===== config.mk =====
export PLATFORM = ihp-sg13g2
export DESIGN_NAME = inv_key_scheduler
export DESIGN_NICKNAME = d
export VERILOG_FILES = /design/src/rtl/aes_pkg.sv /design/src/rtl/aes_rot_word.sv /design/src/rtl/aes_sub_word.sv /design/src/rtl/inv_key_scheduler_key_round_step.sv /design/src/rtl/inv_key_scheduler.sv
export SDC_FILE = /design/constraint.sdc
export NUM_CORES = 2
export LEC_CHECK = 0
export BUFFER_PORTS_ARGS = -buffer_cell sg13g2_buf_2
export CAP_MARGIN = 10
export CORE_MARGIN = 20
export CORE_UTILIZATION = 26
export CTS_CLUSTER_DIAMETER = 30
export DETAILED_ROUTE_END_ITERATION = 10
export SLEW_MARGIN = 20
export SYNTH_ARGS = -nofsm -noshare
export SYNTH_HDL_FRONTEND = slang
export SYNTH_HIERARCHICAL = 1
export SYNTH_SLANG_ARGS = --single-unit

===== constraint.sdc =====
create_clock -name clk -period 12.6 [get_ports clk]
set_clock_uncertainty 0.05 [all_clocks]
set_input_delay 0.63 -clock clk [delete_from_list [all_inputs] [get_ports clk]]
set_output_delay 0.63 -clock clk [all_outputs]
set_load 0.005 [all_outputs]

===== src/rtl/aes_pkg.sv =====
// Shared AES constants, helper arithmetic and the scheduler state type.
// No ports. Holds:
//   RCON_FIRST / RCON_LAST : round constants for expansion rounds 1 and 10
//   NR                     : AES-128 round count
//   xtime                  : GF(2^8) multiply by x
//   inv_xtime_rcon         : steps the round constant backwards
//   gf_mul                 : GF(2^8) multiply, used by the byte S-box
//   state_e                : scheduler FSM states
package aes_pkg;

  localparam logic [7:0] RCON_FIRST = 8'h01;
  localparam logic [7:0] RCON_LAST  = 8'h36;
  localparam int         NR         = 10;

  typedef enum logic [1:0] {
    IDLE,
    FWD,
    EMIT
  } state_e;

  function automatic logic [7:0] xtime(input logic [7:0] b);
    return {b[6:0], 1'b0} ^ (b[7] ? 8'h1b : 8'h00);
  endfunction

  // Only the round-constant chain is ever walked backwards. 0x1b is the
  // one place where xtime reduced, so it maps back to 0x80.
  function automatic logic [7:0] inv_xtime_rcon(input logic [7:0] r);
    return (r == 8'h1b) ? 8'h80 : {1'b0, r[7:1]};
  endfunction

  function automatic logic [7:0] gf_mul(input logic [7:0] a, input logic [7:0] b);
    logic [7:0] p;
    logic [7:0] x;
    p = 8'h00;
    x = a;
    for (int i = 0; i < 8; i++) begin
      if (b[i]) p = p ^ x;
      x = xtime(x);
    end
    return p;
  endfunction

endpackage


===== src/rtl/aes_rot_word.sv =====
// RotWord: cyclic left rotation of a 32-bit key word by one byte.
// Ports:
//   word_in  [31:0] in   word, byte 0 in bits [31:24]
//   word_out [31:0] out  rotated word
module aes_rot_word (
  input  logic [31:0] word_in,
  output logic [31:0] word_out
);

  assign word_out = {word_in[23:0], word_in[31:24]};

endmodule


===== src/rtl/aes_sub_word.sv =====
// Byte S-box (SubWord lane): multiplicative inverse in GF(2^8) followed by
// the AES affine transform.
// Ports:
//   in_byte  [7:0] in   byte to substitute
//   out_byte [7:0] out  S-box output
module aes_sub_word
  import aes_pkg::*;
(
  input  logic [7:0] in_byte,
  output logic [7:0] out_byte
);

  logic [7:0] x2, x3, x6, x7, x14, x15, x30, x31, x62, x63, x126, x127, inv;

  // inverse = x^254 via a short square-and-multiply chain; 0 maps to 0
  always_comb begin
    x2   = gf_mul(in_byte, in_byte);
    x3   = gf_mul(x2, in_byte);
    x6   = gf_mul(x3, x3);
    x7   = gf_mul(x6, in_byte);
    x14  = gf_mul(x7, x7);
    x15  = gf_mul(x14, in_byte);
    x30  = gf_mul(x15, x15);
    x31  = gf_mul(x30, in_byte);
    x62  = gf_mul(x31, x31);
    x63  = gf_mul(x62, in_byte);
    x126 = gf_mul(x63, x63);
    x127 = gf_mul(x126, in_byte);
    inv  = gf_mul(x127, x127);
  end

  assign out_byte = inv
                  ^ {inv[6:0], inv[7]}
                  ^ {inv[5:0], inv[7:6]}
                  ^ {inv[4:0], inv[7:5]}
                  ^ {inv[3:0], inv[7:4]}
                  ^ 8'h63;

endmodule


===== src/rtl/inv_key_scheduler_key_round_step.sv =====
// One AES-128 key expansion step, forward or inverted. Combinational.
// The four S-box lanes are shared by both directions: forward feeds w3,
// inverse feeds w3^w2 (the previous key's w3).
// Ports:
//   w0..w3  [31:0] in   current round key words
//   rcon    [7:0]  in   round constant of the step being applied/undone
//   dir            in   0 = forward (k -> k+1), 1 = inverse (k -> k-1)
//   key_nxt [127:0] out next key, w0 in [127:96]
module key_round_step
  import aes_pkg::*;
(
  input  logic [31:0]  w0,
  input  logic [31:0]  w1,
  input  logic [31:0]  w2,
  input  logic [31:0]  w3,
  input  logic [7:0]   rcon,
  input  logic         dir,
  output logic [127:0] key_nxt
);

  logic [31:0] sel_w, rot_w, sub_w, g_w;
  logic [31:0] n0, n1, n2, n3;

  assign sel_w = dir ? (w3 ^ w2) : w3;

  aes_rot_word u_rot (
    .word_in (sel_w),
    .word_out(rot_w)
  );

  for (genvar i = 0; i < 4; i++) begin : g_sbox
    aes_sub_word u_sbox (
      .in_byte (rot_w[8*i +: 8]),
      .out_byte(sub_w[8*i +: 8])
    );
  end

  assign g_w = sub_w ^ {rcon, 24'h000000};

  always_comb begin
    if (dir) begin
      n3 = w3 ^ w2;
      n2 = w2 ^ w1;
      n1 = w1 ^ w0;
      n0 = w0 ^ g_w;
    end else begin
      n0 = w0 ^ g_w;
      n1 = w1 ^ n0;
      n2 = w2 ^ n1;
      n3 = w3 ^ n2;
    end
  end

  assign key_nxt = {n0, n1, n2, n3};

endmodule


===== src/rtl/inv_key_scheduler.sv =====
// AES-128 decryption key scheduler. Expands the cipher key forward to round
// key 10, then streams round keys 10..0 over valid/ready, regenerating each
// earlier key by undoing one expansion step.
// Ports:
//   clk         in   clock, rising edge
//   reset       in   asynchronous active-low reset
//   start       in   begin a new schedule (sampled in IDLE only)
//   key [0:127] in   cipher key, word 0 = bits [0:31]
//   out_ready   in   consumer accepts current round key
//   out_valid   out  round_key / round_idx valid
//   round_key   out  current round key (registered)
//   round_idx   out  round number of round_key
//   busy        out  high outside IDLE
//   done        out  one-cycle pulse after round key 0 is accepted
//
// state | meaning
// IDLE  | waiting for start; key register holds last emitted key
// FWD   | forward expansion, one round per clock, rnd 0 -> NR
// EMIT  | round key rnd presented; each accept steps back one round
module inv_key_scheduler
  import aes_pkg::*;
#(
  parameter int NR = aes_pkg::NR
) (
  input  logic         clk,
  input  logic         reset,
  input  logic         start,
  input  logic [0:127] key,
  input  logic         out_ready,
  output logic         out_valid,
  output logic [0:127] round_key,
  output logic [3:0]   round_idx,
  output logic         busy,
  output logic         done
);

  localparam logic [3:0] LAST_IDX = 4'(NR);

  state_e       state_q, state_d;
  logic [127:0] key_q, key_d;
  logic [3:0]   rnd_q, rnd_d;
  logic [7:0]   rcon_q, rcon_d;
  logic         done_q, done_d;
  logic [127:0] step_key;

  key_round_step u_step (
    .w0     (key_q[127:96]),
    .w1     (key_q[95:64]),
    .w2     (key_q[63:32]),
    .w3     (key_q[31:0]),
    .rcon   (rcon_q),
    .dir    (state_q == EMIT),
    .key_nxt(step_key)
  );

  always_comb begin
    state_d = state_q;
    key_d   = key_q;
    rnd_d   = rnd_q;
    rcon_d  = rcon_q;
    done_d  = 1'b0;
    case (state_q)
      IDLE: begin
        if (start) begin
          key_d   = key;
          rnd_d   = 4'd0;
          rcon_d  = RCON_FIRST;
          state_d = FWD;
        end
      end
      FWD: begin
        key_d = step_key;
        rnd_d = rnd_q + 4'd1;
        // hold the last constant so EMIT can undo round NR with it
        if (rcon_q != RCON_LAST) rcon_d = xtime(rcon_q);
        if (rnd_q == LAST_IDX - 4'd1) state_d = EMIT;
      end
      EMIT: begin
        if (out_ready) begin
          if (rnd_q != 4'd0) begin
            key_d  = step_key;
            rnd_d  = rnd_q - 4'd1;
            rcon_d = inv_xtime_rcon(rcon_q);
          end else begin
            state_d = IDLE;
            done_d  = 1'b1;
          end
        end
      end
      default: state_d = IDLE;
    endcase
  end

  always_ff @(posedge clk or negedge reset) begin
    if (!reset) begin
      state_q <= IDLE;
      key_q   <= '0;
      rnd_q   <= 4'd0;
      rcon_q  <= RCON_FIRST;
      done_q  <= 1'b0;
    end else begin
      state_q <= state_d;
      key_q   <= key_d;
      rnd_q   <= rnd_d;
      rcon_q  <= rcon_d;
      done_q  <= done_d;
    end
  end

  assign out_valid = (state_q == EMIT);
  assign busy      = (state_q != IDLE);
  assign done      = done_q;
  assign round_key = key_q;
  assign round_idx = rnd_q;

endmodule


# Word level (Yosys, flattened, before mapping)
# Index checks and enable logic that the tools add are counted.
[totals] register_bits=143 input_bits=132 elab_cells=1589
[classes] n_addsub=2 n_eq_ne=11 n_mux=807 bitwise_logic=757 n_reduce_logical=7
[op_table] operator="$mux 8" count=421
[op_table] operator="$xor 8x8->8" count=380
[op_table] operator="$xor 8x5->8" count=365
[op_table] operator="$mux 5" count=365
[op_table] operator="$mux 128" count=3
[op_table] operator="$pmux 128 s3" count=1
[op_table] operator="$xor 32x32->32" count=8
[op_table] operator="$mux 32" count=4
[op_table] operator="$pmux 8 s3" count=1
[op_table] operator="$not 4->4" count=4
[op_table] operator="$mux 4" count=3
[op_table] operator="$ne 2x2->1 const B" count=6
[op_table] operator="$pmux 4 s3" count=1
[op_table] operator="$eq 8x5->1 const B" count=1
[op_table] operator="$mux 2" count=4
[op_table] operator="$ne 8x6->1 const B" count=1
[op_table] operator="$reduce_and 4->1" count=2
[op_table] operator="$pmux 2 s3" count=1
[op_table] operator="$reduce_and 5->1" count=1
[op_table] operator="$add 4x1->4 const B" count=1
[op_table] operator="$eq 4x4->1 const B" count=1
[op_table] operator="$reduce_bool 4->1" count=1
[op_table] operator="$sub 4x1->4 const B" count=1
[op_table] operator="$mux 1" count=3
[op_table] operator="5 further kinds" count=5

# Depth between registers and ports, before layout
[logic_depth] ltp_word=224 ltp_mapped=88 depth_no_buf=63

# Modules after synthesis
# The synthesis kept the hierarchy.
[modules_own_cells] module="aes_sub_word" instances=4 cells_each=1891 area_per_inst_um2=21112.4
[modules_own_cells] module="inv_key_scheduler" instances=1 cells_each=530 area_per_inst_um2=13564.2
[modules_own_cells] module="key_round_step" instances=1 cells_each=462 area_per_inst_um2=5642.8
[modules_own_cells] module="aes_rot_word" instances=1 cells_each=32 area_per_inst_um2=232.2

# Least setup slack after synthesis
# No wires, ideal clock.
[synth_path] path_type="reg2reg" startpoint="register state_q[1]" endpoint="register key_q[59] (netlist: round_key[68])" setup_time_ps=122 arrival_time_ps=10220 t_required_ps=12428 setup_slack_ps=2208 stages_incl_launch_ff=85 n_path_buf=23 period_less_slack_ps=10392 path_cell_list="dfrbpq_1 -> buf_4 -> nand2b_1 -> buf_4 -> inv_1 -> buf_2 -> buf_2 -> nand2_1 -> xnor2_1 -> buf_1 -> buf_8 -> buf_8 -> nand2b_1 -> nand2_1 -> mux2_1 -> xnor2_1 -> buf_4 -> mux2_1 -> (+49 left out) -> xnor2_1 -> buf_1 -> xnor2_1 -> buf_1 -> xor2_1 -> mux2_1 -> a22oi_1 -> xor2_1 -> xnor2_1 -> xor2_1 -> xor2_1 -> xor2_1 -> xnor2_1 -> xnor2_1 -> nor2b_2 -> xnor2_1 -> mux2_1 -> mux2_1"
[synth_between] elab_chain_cells=215 word_cells_on_any_way=398 cone_classes="5 x eq/ne; 200 x mux; 190 x bitwise; 3 x reduce/logical"
[synth_lines] item="from (decl)" line="inv_key_scheduler.sv:39" text="state_e state_q, state_d;"
[synth_lines] item="from (signal assigned)" line="inv_key_scheduler.sv:102" text="state_q <= state_d;"
[synth_lines] item="$eq 2x2->1 (*)"
[synth_lines] item="via out_valid" line="inv_key_scheduler.sv:30" text="output logic out_valid,"
[synth_lines] item="$mux 32 (*)" line="inv_key_scheduler_key_round_step.sv:24" text="assign sel_w = dir ? (w3 ^ w2) : w3;"
[synth_lines] item="via u_step.sel_w[22]" line="inv_key_scheduler_key_round_step.sv:21" text="logic [31:0] sel_w, rot_w, sub_w, g_w;"
[synth_lines] item="$xor 8x5->8" line="aes_pkg.sv:22" text="return {b[6:0], 1'b0} ^ (b[7] ? 8'h1b : 8'h00);"
[synth_lines] item="$xor 8x8->8" line="aes_pkg.sv:37" text="if (b[i]) p = p ^ x;"
[synth_lines] item="$mux 8" line="aes_pkg.sv:37"
[synth_lines] item="$xor 8x8->8" line="aes_pkg.sv:37"
[synth_lines] item="(+201 left out)"
[synth_lines] item="via u_step.sub_w[27]" line="inv_key_scheduler_key_round_step.sv:21"
[synth_lines] item="(+2 left out)"
[synth_lines] item="via step_key[123]" line="inv_key_scheduler.sv:44" text="logic [127:0] step_key;"
[synth_lines] item="$xor 32x32->32 (*)" line="inv_key_scheduler_key_round_step.sv:48" text="n1 = w1 ^ n0;"
[synth_lines] item="$xor 32x32->32 (*)" line="inv_key_scheduler_key_round_step.sv:49" text="n2 = w2 ^ n1;"
[synth_lines] item="$mux 32 (*)" line="inv_key_scheduler_key_round_step.sv:41" text="if (dir) begin"
[synth_lines] item="via step_key[59]" line="inv_key_scheduler.sv:44"
[synth_lines] item="$mux 128" line="inv_key_scheduler.sv:80" text="if (rnd_q != 4'd0) begin"
[synth_lines] item="$mux 128" line="inv_key_scheduler.sv:79" text="if (out_ready) begin"
[synth_lines] item="$pmux 128 s3 (*)" line="inv_key_scheduler.sv:62" text="case (state_q)"
[synth_lines] item="to (signal assigned)" line="inv_key_scheduler.sv:103" text="key_q <= key_d;"
[synth_lines] item="to (decl)" line="inv_key_scheduler.sv:40" text="logic [127:0] key_q, key_d;"
# Mark *: on every way through the listed nets, which the timed path passes. The rest lies on a longest branch. The select of a mux whose other input is x is not followed.
# A chain may end at the register's enable or synchronous reset.

# Worst setup path after layout
[layout_path] startpoint="register state_q[0]" endpoint="register key_q[16] (netlist: round_key[111])"
[layout_between] elab_chain_cells=217 word_cells_on_any_way=400 cone_classes="5 x eq/ne; 200 x mux; 192 x bitwise; 3 x reduce/logical"
[layout_lines] item="$eq 2x2->1 (*)" line="inv_key_scheduler.sv:52" text=".dir (state_q == EMIT),"
[layout_lines] item="$mux 32 (*)" line="inv_key_scheduler_key_round_step.sv:24"
[layout_lines] item="via u_step.sel_w[14]" line="inv_key_scheduler_key_round_step.sv:21"
[layout_lines] item="$xor 8x5->8" line="aes_pkg.sv:22"
[layout_lines] item="$xor 8x8->8" line="aes_pkg.sv:37"
[layout_lines] item="$mux 8" line="aes_pkg.sv:37"
[layout_lines] item="$xor 8x8->8" line="aes_pkg.sv:37"
[layout_lines] item="$mux 8" line="aes_pkg.sv:37"
[layout_lines] item="(+202 left out)"
[layout_lines] item="via u_step.g_w[16]" line="inv_key_scheduler_key_round_step.sv:21"
[layout_lines] item="(+1 left out)"
[layout_lines] item="$xor 32x32->32 (*)" line="inv_key_scheduler_key_round_step.sv:48"
[layout_lines] item="$xor 32x32->32 (*)" line="inv_key_scheduler_key_round_step.sv:49"
[layout_lines] item="$xor 32x32->32 (*)" line="inv_key_scheduler_key_round_step.sv:50" text="n3 = w3 ^ n2;"
[layout_lines] item="$mux 32 (*)" line="inv_key_scheduler_key_round_step.sv:41"
[layout_lines] item="via step_key[16]" line="inv_key_scheduler.sv:44"
[layout_lines] item="$mux 128" line="inv_key_scheduler.sv:80"
[layout_lines] item="$mux 128" line="inv_key_scheduler.sv:79"
[layout_lines] item="$pmux 128 s3 (*)" line="inv_key_scheduler.sv:62"
# Marked as above.

==> out/summary.json <==
{
  "first_pass_iters": {"value": 5},
  "cts-hold-fix-buffers": {"value": 0},
  "route.detailed.drc": {"value": 0},
  "cts_tree": {"value": "done"},
  "setup_cp_type": {"value": "flip-flop to flip-flop"},
  "clock-root-buffer": {"value": "buf_16"},
  "worstMarginPinSlew": {"value": 658, "unit": "ps"},
  "fillerInstances": {"value": 27600},
  "r2r_slack": {"value": 580, "unit": "ps"},
  "worst_r2r_path_depth": {"value": 86},
  "remaining_global_route_overflow": {"value": 0},
  "total_number_of_placement_rows": {"value": 166},
  "period_needed": {"value": 12020, "unit": "ps"},
  "grt_pass1_wl": {"value": 442000, "unit": "um"},
  "grt_setup_unrepaired": {"value": "true"},
  "antenna_violating_nets_post_route": {"value": 0},
  "grt_start_max_net_pins": {"value": 17},
  "die_h": {"value": 672, "unit": "um"},
  "timing.fmax": {"value": 83.2, "unit": "MHz"},
  "die_x": {"value": 672, "unit": "um"},
  "sequential_area_share_after_synthesis": {"value": 6.74, "unit": "%"},
  "cts.htree.levels": {"value": 5},
  "critical_path_s_largest_stage_delay": {"value": 230, "unit": "ps"},
  "layout_setup_ws": {"value": 577, "unit": "ps"},
  "clock-sinks": {"value": 143},
  "grt_pass1_vias": {"value": 59100},
  "relSlewSlack": {"value": 73.8, "unit": "%"},
  "drv_fanout": {"value": 1},
  "critPathCaptureType": {"value": "flip-flop"},
  "cts_buffer_depth": {"value": 3},
  "floorplan.die_area": {"value": 452000, "unit": "um^2"},
  "drt_iter0_markers": {"value": 4865},
  "synth_mux_area_share": {"value": 8.95, "unit": "%"},
  "setup-violations-final": {"value": 0},
  "synth_comb_area_leader": {"value": "XOR/XNOR gates"},
  "gp_congestion": {"value": 0.543},
  "fin_util": {"value": 28.3, "unit": "%"},
  "synth_warnings": {"value": 9},
  "dp_hpwl": {"value": 246000, "unit": "um"},
  "netlist-cell-type-count": {"value": 40},
  "numCtsBuffers": {"value": 49},
  "crit-reg2reg-launch": {"value": "state_q[0]"},
  "final_max_slew_violation_count": {"value": 0},
  "metal3_usage_in_global_routing": {"value": 13.3, "unit": "%"},
  "area_growth_syn_to_layout": {"value": 8.03, "unit": "%"},
  "n_tap_cell": {"value": 0},
  "place.port_buffers": {"value": 266},
  "use_metal2": {"value": 19.9, "unit": "%"},
  "timing.critical_path.mode_cell": {"value": "xnor2_1"},
  "synthesis.area": {"value": 104000, "unit": "um^2"},
  "synth_nets": {"value": 8720},
  "yosys_register_bits": {"value": 143},
  "reg2reg_to": {"value": "round_key[111]"},
  "startpoint_types": {"value": "flip-flop"},
  "mostFrequentLayoutCell": {"value": "xnor2_1"},
  "num-nets-final": {"value": 9871},
  "cts.clk_slew.worst_paths": {"value": 40, "unit": "ps"},
  "dominantRegCellSynth": {"value": "dfrbpq_1"},
  "drt-vias-per-instance": {"value": 6.57},
  "drive_gt1_share": {"value": 8.28, "unit": "%"},
  "run_status": {"value": "finished with violations"},
  "worst-endpoint-required": {"value": 12770, "unit": "ps"},
  "setup_tns": {"value": 0, "unit": "ps"},
  "synthSimpleGateAreaFrac": {"value": 23.2, "unit": "%"},
  "min_period_over_period": {"value": 95.4, "unit": "%"},
  "grt.metal4_usage": {"value": 0.301, "unit": "%"},
  "wire_per_inst": {"value": 31.5, "unit": "um"},
  "floorplan.core_area": {"value": 396000, "unit": "um^2"},
  "gr-max-usage-layer": {"value": "Metal2"},
  "design.portCount": {"value": 267},
  "groute.usage.overall": {"value": 8.24, "unit": "%"},
  "synthCells": {"value": 8588},
  "place_worst_setup_slack": {"value": -598, "unit": "ps"},
  "final_hold_viol_count": {"value": 0},
  "worst_setup_path_startpoint": {"value": "state_q[0]"},
  "max-cap-violations": {"value": 0},
  "hold_path.class": {"value": "flip-flop to flip-flop"},
  "floorplan.initialDensity": {"value": 26.2, "unit": "%"},
  "number_of_antenna_violations_at_the_first_check_in_global_routing": {"value": 7},
  "most-common-layout-cells": {"value": "1853 x xnor2_1, 1524 x buf_1, 758 x nand2_1, 632 x nor2_1, 553 x buf_2"},
  "synth-compound-area-share": {"value": 15.5, "unit": "%"},
  "critical_path.max_fanout": {"value": 8},
  "average_size_of_a_mapped_cell": {"value": 12.1, "unit": "um^2"},
  "endpoint": {"value": "round_key[111]"},
  "worstSkewPairLatency": {"value": 350, "unit": "ps"},
  "fraction_of_synthesized_cell_area_in_xor_and_xnor_cells": {"value": 33.5, "unit": "%"},
  "postRouteWirelength": {"value": 307000, "unit": "um"},
  "cp.arrival": {"value": 12190, "unit": "ps"},
  "failed_checks": {"value": "max-fanout violations"},
  "routed-via-count": {"value": 64000},
  "worst_path_max_delay_cell": {"value": "xor2_1"}
}
flip-flops by register name (all words and copies together), names as in the netlist:
register,cells
round_key,128
done,1
round_idx,4
rcon_q,8
state_q,2
Yosys cell counts, drive strengths merged (98+ instances only):
master     n  area share [%]
a21o     167             2.0
a21oi    322             2.8
a221oi   161             2.2
a22oi    392             4.1
and2     170             1.5
buf     1046              11
dfrbpq   143             6.7
inv      170            0.94
mux2     504             8.8
nand2    784             5.6
nand2b   135             1.2
nand3    286             2.5
nor2     647             4.6
nor2b    145             1.3
nor3     192             1.7
o21ai    492             4.3
or2       98            0.86
xnor2   1853              26
xor2     546             7.6
cell families (layout without fill, tap and decap cells):
logic type,after synthesis,in the layout
compound gates,1534,1534
xor+xnor,2399,2399
buf+inv,1216,2380
flops,143,143
mux,508,508
other cells,0,1
simple gates,2788,2788
metrics by stage:
stage | hold slack (ps) | cell area (um^2) | instances
6_report | 306 | 112000 | 9753
5_1_grt | 237 | 112000 | 9752
4_1_cts | 259 | 108000 | 9227
3_5_place_dp | 303 | 104000 | 9066
3_3_place_gp | 302 | 104000 | 9065
2_1_floorplan | 270 | 104000 | 8588
how the worst min path moves through the flow:
stage / startpoint / slack, ps / cells after the start / end
5_1_grt: reset / 240 / 1 / round_key[86]
2_1_floorplan: rcon_q[3] / 270 / 2 / rcon_q[3]
3_5_place_dp: rcon_q[1] / 300 / 1 / rcon_q[1]
3_3_place_gp: rcon_q[1] / 300 / 1 / rcon_q[1]
4_1_cts: reset / 260 / 1 / round_key[86]
6_report: round_key[121] / 310 / 1 / round_key[121]
cell type report:
cell class	instances	area [um^2]	area share, %
multi-input combinational	7229	84500	75.3
antenna	1	5.44	0.00485
sequential	143	7010	6.24
clock inverter	15	81.6	0.0727
inverter	170	985	0.878
clock buffer	49	2220	1.98
timing repair buffer	2146	17500	15.6
what timing repair did:
item                       CTS  global route
resized for setup            2            85
pin swaps                   45           254
setup endpoints to repair   60           128
gates cloned                 0             0
setup buffers               97           525
layer usage:
layer   vias up  wire, um
Metal5        -       711
Metal4       70     22800
Metal3     3067    135000
Metal2    29900    148000
Metal1    31000         -
critical path: cells and delay by family, from the launching register on:
family | cells | cell delay [ps]
muxes | 5 | 730
DFF | 1 | 180
AOI/OAI and AO/OA | 8 | 1370
xor gates and xnor gates | 36 | 5570
buffers and inverters | 30 | 3200
and+or+nand+nor | 7 | 760
Power is not shown: default switching activity piles up to over one toggle a cycle in this logic, so the estimate is an artifact.
